--- config.mk ---
export PLATFORM = ihp-sg13g2
export DESIGN_NAME = symmetric_tap_reader_flat
export DESIGN_NICKNAME = d
export VERILOG_FILES = /design/src/rtl/symmetric_tap_reader_pkg.sv /design/src/rtl/symmetric_tap_reader_if.sv /design/src/rtl/symmetric_tap_reader_ring.sv /design/src/rtl/symmetric_tap_reader.sv /design/src/flat_wrapper.sv
export SDC_FILE = /design/constraint.sdc
export NUM_CORES = 1
export LEC_CHECK = 0
export BUFFER_PORTS_ARGS = -buffer_cell sg13g2_buf_2
export CORE_MARGIN = 20
export CORE_UTILIZATION = 45
export DETAILED_ROUTE_END_ITERATION = 16
export GPL_TIMING_DRIVEN = 0
export SLEW_MARGIN = 20
export SYNTH_ARGS = -nofsm -noshare
export SYNTH_HDL_FRONTEND = slang
export SYNTH_HIERARCHICAL = 1
export SYNTH_SLANG_ARGS = --single-unit
--- constraint.sdc ---
create_clock -name iClk_12M -period 5 [get_ports iClk_12M]
set_clock_uncertainty 0.05 [all_clocks]
set_input_delay 0 -clock iClk_12M [delete_from_list [all_inputs] [get_ports iClk_12M]]
set_output_delay 0 -clock iClk_12M [all_outputs]
set_load 0.03 [all_outputs]
--- src/rtl/symmetric_tap_reader_pkg.sv ---
// Shared constants and types for the serial symmetric FIR datapath:
// filter geometry, sample/pair-sum types and the tap-reader state encoding.
package fir_pkg;

    localparam int unsigned TAPS  = 33;
    localparam int unsigned DW    = 3;
    localparam int unsigned PAIRS = (TAPS - 1) / 2;
    localparam int unsigned AW    = 6;

    typedef enum logic {
        IDLE = 1'b0,
        RUN  = 1'b1
    } state_t;

    typedef logic signed [DW-1:0] sample_t;
    typedef logic signed [DW:0]   pairsum_t;

endpackage

--- src/rtl/symmetric_tap_reader_if.sv ---
// Sample-side inputs and tap-stream outputs of the symmetric tap reader.
// master: sampler / MAC side, slave: the tap reader itself.
interface symmetric_tap_reader_if #(
    parameter int unsigned DW = fir_pkg::DW,
    parameter int unsigned AW = fir_pkg::AW
) ();

    logic          iEnSample_600k;
    logic          iEnDelay;
    logic [DW-1:0] iFirIn;

    logic [AW-1:0] oTapIdx;
    logic [DW:0]   oPairSum;
    logic          oCenter;
    logic          oValid;
    logic          oLast;
    logic          oBusy;
    logic          oOverrun;

    modport master (
        output iEnSample_600k, iEnDelay, iFirIn,
        input  oTapIdx, oPairSum, oCenter, oValid, oLast, oBusy, oOverrun
    );

    modport slave (
        input  iEnSample_600k, iEnDelay, iFirIn,
        output oTapIdx, oPairSum, oCenter, oValid, oLast, oBusy, oOverrun
    );

endinterface

--- src/rtl/symmetric_tap_reader_ring.sv ---
// Sample history register file: DEPTH x DW entries, asynchronous clear,
// one synchronous write port and two combinational read ports.
module sample_ring_mem #(
    parameter int unsigned DEPTH = fir_pkg::TAPS,
    parameter int unsigned DW    = fir_pkg::DW,
    parameter int unsigned AW    = fir_pkg::AW
) (
    input  logic          iClk_12M,
    input  logic          iRsn,
    input  logic          we,
    input  logic [AW-1:0] waddr,
    input  logic [DW-1:0] wdata,
    input  logic [AW-1:0] rd_a_addr,
    input  logic [AW-1:0] rd_b_addr,
    output logic [DW-1:0] rd_a_data,
    output logic [DW-1:0] rd_b_data
);

    logic [DW-1:0] mem [DEPTH];

    // Storage: clear every entry on reset, otherwise write one sample when enabled.
    always_ff @(posedge iClk_12M or negedge iRsn) begin
        if (!iRsn) begin
            for (int unsigned i = 0; i < DEPTH; i++) begin
                mem[i] <= '0;
            end
        end else if (we) begin
            mem[waddr] <= wdata;
        end
    end

    assign rd_a_data = mem[rd_a_addr];
    assign rd_b_data = mem[rd_b_addr];

endmodule

--- src/rtl/symmetric_tap_reader.sv ---
// Serial read side of the FIR sample history. Each accepted sample is written
// into a TAPS-entry ring, then the symmetric pair sums x[n-k] + x[n-(TAPS-1)+k]
// for k = 0..PAIRS-1 followed by the centre tap are streamed one per clock.
module symmetric_tap_reader #(
    parameter int unsigned TAPS = fir_pkg::TAPS,
    parameter int unsigned DW   = fir_pkg::DW,
    parameter int unsigned AW   = fir_pkg::AW
) (
    input  logic                         iClk_12M,
    input  logic                         iRsn,
    symmetric_tap_reader_if.slave        bus
);

    import fir_pkg::*;

    localparam int unsigned   PAIRS_N  = (TAPS - 1) / 2;
    localparam logic [AW-1:0] LAST_PTR = AW'(TAPS - 1);
    localparam logic [AW-1:0] CENTER_K = AW'(PAIRS_N);

    function automatic logic [AW-1:0] ptr_inc(input logic [AW-1:0] p);
        return (p == LAST_PTR) ? '0 : p + 1'b1;
    endfunction

    function automatic logic [AW-1:0] ptr_dec(input logic [AW-1:0] p);
        return (p == '0) ? LAST_PTR : p - 1'b1;
    endfunction

    state_t        state_q, state_d;
    logic [AW-1:0] k_q, k_d;
    logic [AW-1:0] wptr_q, wptr_d;
    logic [AW-1:0] rd_a_q, rd_a_d;
    logic [AW-1:0] rd_b_q, rd_b_d;

    logic          accept;
    logic          beat_valid;
    logic          beat_last;
    logic          overrun_set;

    logic [DW-1:0] ring_a, ring_b;
    logic [DW:0]   ext_a, ext_b, pair_sum;

    logic [AW-1:0] tap_idx_q;
    logic [DW:0]   pair_sum_q;
    logic          center_q;
    logic          valid_q;
    logic          last_q;
    logic          overrun_q;

    assign accept = bus.iEnSample_600k & bus.iEnDelay;

    sample_ring_mem #(
        .DEPTH (TAPS),
        .DW    (DW),
        .AW    (AW)
    ) u_ring (
        .iClk_12M  (iClk_12M),
        .iRsn      (iRsn),
        .we        (accept),
        .waddr     (wptr_d),
        .wdata     (bus.iFirIn),
        .rd_a_addr (rd_a_q),
        .rd_b_addr (rd_b_q),
        .rd_a_data (ring_a),
        .rd_b_data (ring_b)
    );

    // Exact signed pair sum; on the centre beat both pointers meet and only rdA counts.
    assign ext_a    = {ring_a[DW-1], ring_a};
    assign ext_b    = {ring_b[DW-1], ring_b};
    assign pair_sum = beat_last ? ext_a : ext_a + ext_b;

    // Next-state: beat sequencing in RUN; an accept always wins and restarts at k = 0.
    always_comb begin
        state_d     = state_q;
        k_d         = k_q;
        wptr_d      = wptr_q;
        rd_a_d      = rd_a_q;
        rd_b_d      = rd_b_q;
        beat_valid  = 1'b0;
        beat_last   = 1'b0;
        overrun_set = 1'b0;

        if (state_q == RUN) begin
            beat_valid = 1'b1;
            beat_last  = (k_q == CENTER_K);
            rd_a_d     = ptr_dec(rd_a_q);
            rd_b_d     = ptr_inc(rd_b_q);
            if (beat_last) begin
                state_d = IDLE;
            end else begin
                k_d = k_q + 1'b1;
            end
        end

        // The ring is written through wptr_d, so the first beat already reads the new sample.
        if (accept) begin
            wptr_d      = ptr_inc(wptr_q);
            state_d     = RUN;
            k_d         = '0;
            rd_a_d      = wptr_d;
            rd_b_d      = ptr_inc(wptr_d);
            overrun_set = (state_q == RUN) && !beat_last;
        end
    end

    // State, beat counter and ring pointers.
    always_ff @(posedge iClk_12M or negedge iRsn) begin
        if (!iRsn) begin
            state_q <= IDLE;
            k_q     <= '0;
            wptr_q  <= '0;
            rd_a_q  <= '0;
            rd_b_q  <= '0;
        end else begin
            state_q <= state_d;
            k_q     <= k_d;
            wptr_q  <= wptr_d;
            rd_a_q  <= rd_a_d;
            rd_b_q  <= rd_b_d;
        end
    end

    // Output registers: index and sum hold between sequences, overrun is sticky.
    always_ff @(posedge iClk_12M or negedge iRsn) begin
        if (!iRsn) begin
            tap_idx_q  <= '0;
            pair_sum_q <= '0;
            center_q   <= 1'b0;
            valid_q    <= 1'b0;
            last_q     <= 1'b0;
            overrun_q  <= 1'b0;
        end else begin
            valid_q  <= beat_valid;
            last_q   <= beat_last;
            center_q <= beat_last;
            if (beat_valid) begin
                tap_idx_q  <= k_q;
                pair_sum_q <= pair_sum;
            end
            if (overrun_set) begin
                overrun_q <= 1'b1;
            end
        end
    end

    assign bus.oTapIdx  = tap_idx_q;
    assign bus.oPairSum = pair_sum_q;
    assign bus.oCenter  = center_q;
    assign bus.oValid   = valid_q;
    assign bus.oLast    = last_q;
    assign bus.oBusy    = (state_q == RUN);
    assign bus.oOverrun = overrun_q;

endmodule

--- src/flat_wrapper.sv ---
// flat-port wrapper written by rule: the top's interface ports become plain ports
module symmetric_tap_reader_flat import fir_pkg::*;
#(
    parameter int unsigned TAPS = fir_pkg::TAPS,
    parameter int unsigned DW   = fir_pkg::DW,
    parameter int unsigned AW   = fir_pkg::AW
)
  (iClk_12M, iRsn, bus_iEnSample_600k, bus_iEnDelay, bus_iFirIn, bus_oTapIdx, bus_oPairSum, bus_oCenter, bus_oValid, bus_oLast, bus_oBusy, bus_oOverrun);
  symmetric_tap_reader_if #(.DW(DW), .AW(AW)) bus_i ();
  input  logic iClk_12M;
  input  logic iRsn;
  input wire logic [$bits(bus_i.iEnSample_600k)-1:0] bus_iEnSample_600k;
  input wire logic [$bits(bus_i.iEnDelay)-1:0] bus_iEnDelay;
  input wire logic [$bits(bus_i.iFirIn)-1:0] bus_iFirIn;
  output wire logic [$bits(bus_i.oTapIdx)-1:0] bus_oTapIdx;
  output wire logic [$bits(bus_i.oPairSum)-1:0] bus_oPairSum;
  output wire logic [$bits(bus_i.oCenter)-1:0] bus_oCenter;
  output wire logic [$bits(bus_i.oValid)-1:0] bus_oValid;
  output wire logic [$bits(bus_i.oLast)-1:0] bus_oLast;
  output wire logic [$bits(bus_i.oBusy)-1:0] bus_oBusy;
  output wire logic [$bits(bus_i.oOverrun)-1:0] bus_oOverrun;
  assign bus_i.iEnSample_600k = bus_iEnSample_600k;
  assign bus_i.iEnDelay = bus_iEnDelay;
  assign bus_i.iFirIn = bus_iFirIn;
  assign bus_oTapIdx = bus_i.oTapIdx;
  assign bus_oPairSum = bus_i.oPairSum;
  assign bus_oCenter = bus_i.oCenter;
  assign bus_oValid = bus_i.oValid;
  assign bus_oLast = bus_i.oLast;
  assign bus_oBusy = bus_i.oBusy;
  assign bus_oOverrun = bus_i.oOverrun;
  symmetric_tap_reader #(.TAPS(TAPS), .DW(DW), .AW(AW)) u_core (.iClk_12M(iClk_12M), .iRsn(iRsn), .bus(bus_i));
endmodule
==> impl_results.rst <==
.. list-table::
   :header-rows: 1

   * - Metric
     - Value
   * - Outcome
     - complete, but fails checks
   * - Violated checks
     - fanout limit
   * - Critical setup path kind
     - flop to flop
   * - Layout-stage area growth over the synthesis result
     - 16.0%
   * - Setup slack on the worst flop-to-flop path
     - between 2000 and 2500 ps
   * - Initial Util
     - between 40% and 50%
   * - Critical Path RT
     - 5190 ps
   * - CTS tree
     - done
   * - First-pass detailed-route iteration total
     - 4
   * - Cell Count Post-Placement
     - ~770
   * - I/O pin count
     - 22
   * - Post-Route WL
     - between 30000 and 40000 um
   * - Number of distinct library cells after synthesis
     - 35
   * - Weighted congestion reported at the end of routability-driven placement
     - ~0.52
   * - Overflow left after global routing
     - 0
   * - Final setup violation count
     - 0
   * - Final Slew Violations
     - 0
   * - Aggregate negative setup slack
     - 0 ps
   * - Setup repair after global routing missed its margin
     - false
   * - Reg2Reg Capture Point
     - u_core/bus.oPairSum[2]$_DFFE_PN0P_
   * - Overall via count from detail_route
     - slightly above 6000
   * - Critical Path Start Type
     - flop
   * - Height of the chip
     - between 200 and 250 um
   * - Row cnt
     - between 40 and 50
   * - Antenna violations before repair
     - 0
   * - Instance count of the mapped netlist
     - slightly below 700
   * - Synthesized netlist net count
     - 695
   * - Static leakage
     - 1.02 uW
   * - Peak supply drop
     - 4.16 mV
   * - Post-CTS clock slew at the launch and capture registers of the worst setup and hold paths
     - about 20 ps
   * - Number of buffers created by CTS
     - 49
   * - Post-CTS setup buffer count
     - 0
   * - Number of clock sinks
     - 137
   * - Class of the tightest hold or removal check
     - input port to async pin
   * - Proportion of synthesized chip area in sequential cells
     - a little under half
   * - Worst relative slew slack
     - 82.9%
   * - CP Data Arrival Time
     - ~3100 ps
   * - Area enclosed by the die boundary
     - roughly 47000 um2
   * - Highest Signal Layer
     - Metal5
   * - Routed length on Metal2
     - 15400 um
   * - Antenna Nets Post-Route
     - 0
   * - Sort of element at the end of the critical path
     - flop
   * - All-Layer GR Usage
     - around 8.9%
   * - Buffer depth of the longest clock path
     - 3
   * - Post-route insts no fill
     - 832
   * - Total of cells resized after clock tree synthesis
     - 0
   * - Floorplan die width
     - between 200 and 250 um
   * - Dpl hpwl
     - around 24000 um
   * - Largest net degree at the start of global routing
     - 17
   * - Share of final-layout standard cells stronger than drive strength 1
     - 12.0%
   * - Register bit total from synthesis
     - approximately 140
   * - Power per cell area
     - approximately 340 nW/um2
   * - Count of unresolved DRC violations after routing
     - 0
   * - N_diodes
     - 0
   * - Worst reg2reg path startpoint
     - u_core/rd_b_q[2]$_DFFE_PN0P_
   * - Port buffer count
     - 18
   * - Shortest clock period the worst path allows after layout
     - around 2900 ps
   * - Depth of the worst register-to-register path
     - 14
   * - Final number of hold-violating endpoints
     - 0
   * - First DRT Iteration DRCs
     - slightly below 500
   * - Avg Cell Area, Syn
     - between 20 and 25 um2
   * - Upper clock frequency limit
     - about 0.34 GHz
   * - Metal3 wire length
     - 14000 um
   * - Wire length of the first global-routing pass
     - 47300 um
   * - Number of H-tree levels
     - 5
   * - Worst-margin pin slew
     - ~430 ps
   * - Ys flop type
     - sg13g2_dfrbpq_1
   * - Average wire length per cell after detail routing
     - about 38 um
   * - Average via count per standard cell
     - between 7 and 8
   * - Latest clock arrival within the worst-skew pair
     - approximately 370 ps
   * - Total of hold buffers inserted after clock tree synthesis
     - 6
   * - Fill cell count
     - 1600
   * - Mapped Area
     - roughly 14000 um2
   * - Number of well-tap cells placed
     - 0
   * - Vias in the first global route
     - between 6000 and 7000
   * - Number of max-fanout violations in the final report
     - 1
   * - Worst-path fanout max
     - 8
   * - Share of the cycle needed by the critical path after routing
     - 58.7%
   * - Placeable core region
     - ~31000 um2
   * - Ys Warns
     - 5
   * - Max Cap Viol
     - 0
   * - Metal4 routed WL
     - 1820 um
   * - Root Buffer Master
     - sg13g2_buf_8
   * - Net count, final
     - ~830
-- how the worst max path moves through the flow --
stage | start | cells past startpoint | slack, ps | end
finish | u_core/rd_b_q[2]$_DFFE_PN0P_ | 14 | 2060 | u_core/bus.oPairSum[2]$_DFFE_PN0P_
global route | u_core/rd_b_q[2]$_DFFE_PN0P_ | 14 | 1880 | u_core/bus.oPairSum[2]$_DFFE_PN0P_
CTS | u_core/rd_b_q[2]$_DFFE_PN0P_ | 14 | 2120 | u_core/bus.oPairSum[2]$_DFFE_PN0P_
detailed placement | u_core/rd_b_q[2]$_DFFE_PN0P_ | 14 | 2120 | u_core/bus.oPairSum[2]$_DFFE_PN0P_
global placement | u_core/rd_b_q[0]$_DFFE_PN0P_ | 11 | 2720 | u_core/bus.oPairSum[2]$_DFFE_PN0P_
floorplan | u_core/rd_b_q[0]$_DFFE_PN0P_ | 12 | 3120 | u_core/bus.oPairSum[2]$_DFFE_PN0P_
-- routing by layer --
layer	vias to the layer above	global-route usage, %
Metal5	-	0.147
Metal4	10	0.335
Metal3	251	14.0
Metal2	2912	22.2
Metal1	2912	-
-- flip-flops by register name, indices dropped and copies added, names as in the netlist --
name                 cells
u_core/wptr_q            6
u_core/bus.oBusy         1
u_core/bus.oLast         1
u_core/k_q               6
u_core/rd_a_q            6
u_core/bus.oValid        1
u_core/bus.oPairSum      4
u_core/u_ring/mem       99
u_core/rd_b_q            6
u_core/bus.oOverrun      1
u_core/bus.oTapIdx       6
-- synth_stat cells (all sizes together) (8+ instances only) --
cell type  instances  area (um2)
nor2              44         319
buf               47         561
o21ai             43         390
nand2b            39         365
and2              13         118
a22oi              8        86.8
a21oi             18         163
nor2b             20         185
xnor2             14         203
a221oi            11         160
mux2             132        2400
mux4              32        1220
nand4             13         142
nand2             44         323
inv               12        65.3
xor2              11         160
nand3             16         145
dfrbpq           137        6710
nor3              11         107
-- per-stage QoR --
stage | cell area [um2] | setup WS (ps) | util [%] | total power [uW] | hold WS, ps
final | 16400 | 2060 | 53.3 | 5500 | 161
after global routing | 16400 | 1880 | 53.3 | 5720 | 173
after CTS | 16400 | 2120 | 53.3 | 5480 | 155
after detailed placement | 14700 | 2120 | 48.0 | 4110 | 181
after global placement | 14300 | 2720 | 46.5 | 4010 | 175
after floorplan | 14100 | 3120 | - | 3590 | 47.0
-- cell usage in the layout, fill, tap and decap left out --
| cell type | n |
|---|---|
| sg13g2_dfrbpq_1 | 137 |
| sg13g2_mux2_1 | 131 |
| sg13g2_buf_1 | 84 |
| sg13g2_nor2_1 | 44 |
| sg13g2_nand2_1 | 43 |
| sg13g2_o21ai_1 | 43 |
| sg13g2_buf_8 | 42 |
| sg13g2_nand2b_1 | 37 |
| sg13g2_mux4_1 | 32 |
| sg13g2_buf_2 | 26 |
| sg13g2_inv_1 | 21 |
| sg13g2_nor2b_1 | 19 |
| sg13g2_a21oi_1 | 18 |
| sg13g2_buf_16 | 16 |
| sg13g2_nand3_1 | 16 |
| sg13g2_xnor2_1 | 14 |
| sg13g2_nand4_1 | 13 |
| sg13g2_and2_1 | 13 |
| sg13g2_xor2_1 | 11 |
| sg13g2_a221oi_1 | 11 |
| sg13g2_nor3_1 | 10 |
| sg13g2_buf_4 | 8 |
| sg13g2_a22oi_1 | 8 |
| sg13g2_nand3b_1 | 7 |
| sg13g2_dlygate4sd3_1 | 6 |
| sg13g2_a21o_1 | 4 |
| sg13g2_nor4_1 | 4 |
| sg13g2_or2_1 | 2 |
| sg13g2_nor4_2 | 2 |
| sg13g2_nand2b_2 | 2 |
| sg13g2_and4_1 | 2 |
| sg13g2_or3_1 | 1 |
| sg13g2_mux2_2 | 1 |
| sg13g2_and3_1 | 1 |
| sg13g2_nand2_2 | 1 |
| sg13g2_nor2b_2 | 1 |
| sg13g2_nor3_2 | 1 |
-- critical path, stage by stage (launching register included) --
cell and delay, ps:
sg13g2_dfrbpq_1 250, sg13g2_buf_4 180, sg13g2_buf_8 100, sg13g2_buf_1 320, sg13g2_buf_8 180, sg13g2_buf_1 230
sg13g2_nor2b_1 80, sg13g2_a221oi_1 170, sg13g2_a221oi_1 200, sg13g2_o21ai_1 360, sg13g2_a221oi_1 170, sg13g2_nand3b_1 130
sg13g2_nor4_1 180, sg13g2_xnor2_1 130, sg13g2_a21oi_1 80
-- logic make-up (layout without fill, tap and decap cells) --
logic type / Yosys count / count (layout) / synth area share (%)
AOI/OAI and AO/OA: 84 / 84 / 6.02
xor gates and xnor gates: 25 / 25 / 2.57
buffers and inverters: 59 / 203 / 4.43
DFF: 137 / 137 / 47.5
muxes: 164 / 164 / 25.6
and+or+nand+nor: 219 / 219 / 13.8
-- report_power, final --
part           switching [uW]  internal, uW
sequential                245          2060
combinational             861           980
clock                     404           953
-- final cells by class --
cell class / instances / area (um2) / share of cell area [%]
clock buffer: 49 / 1500 / 9.18
inverter: 12 / 65.3 / 0.399
multi-input combinational: 492 / 6780 / 41.4
timing repair buffer: 86 / 711 / 4.34
sequential: 137 / 6710 / 41.0
clock inverter: 9 / 49.0 / 0.299
buffer: 47 / 561 / 3.42
Note: power is estimated with default switching activity, not from simulation.
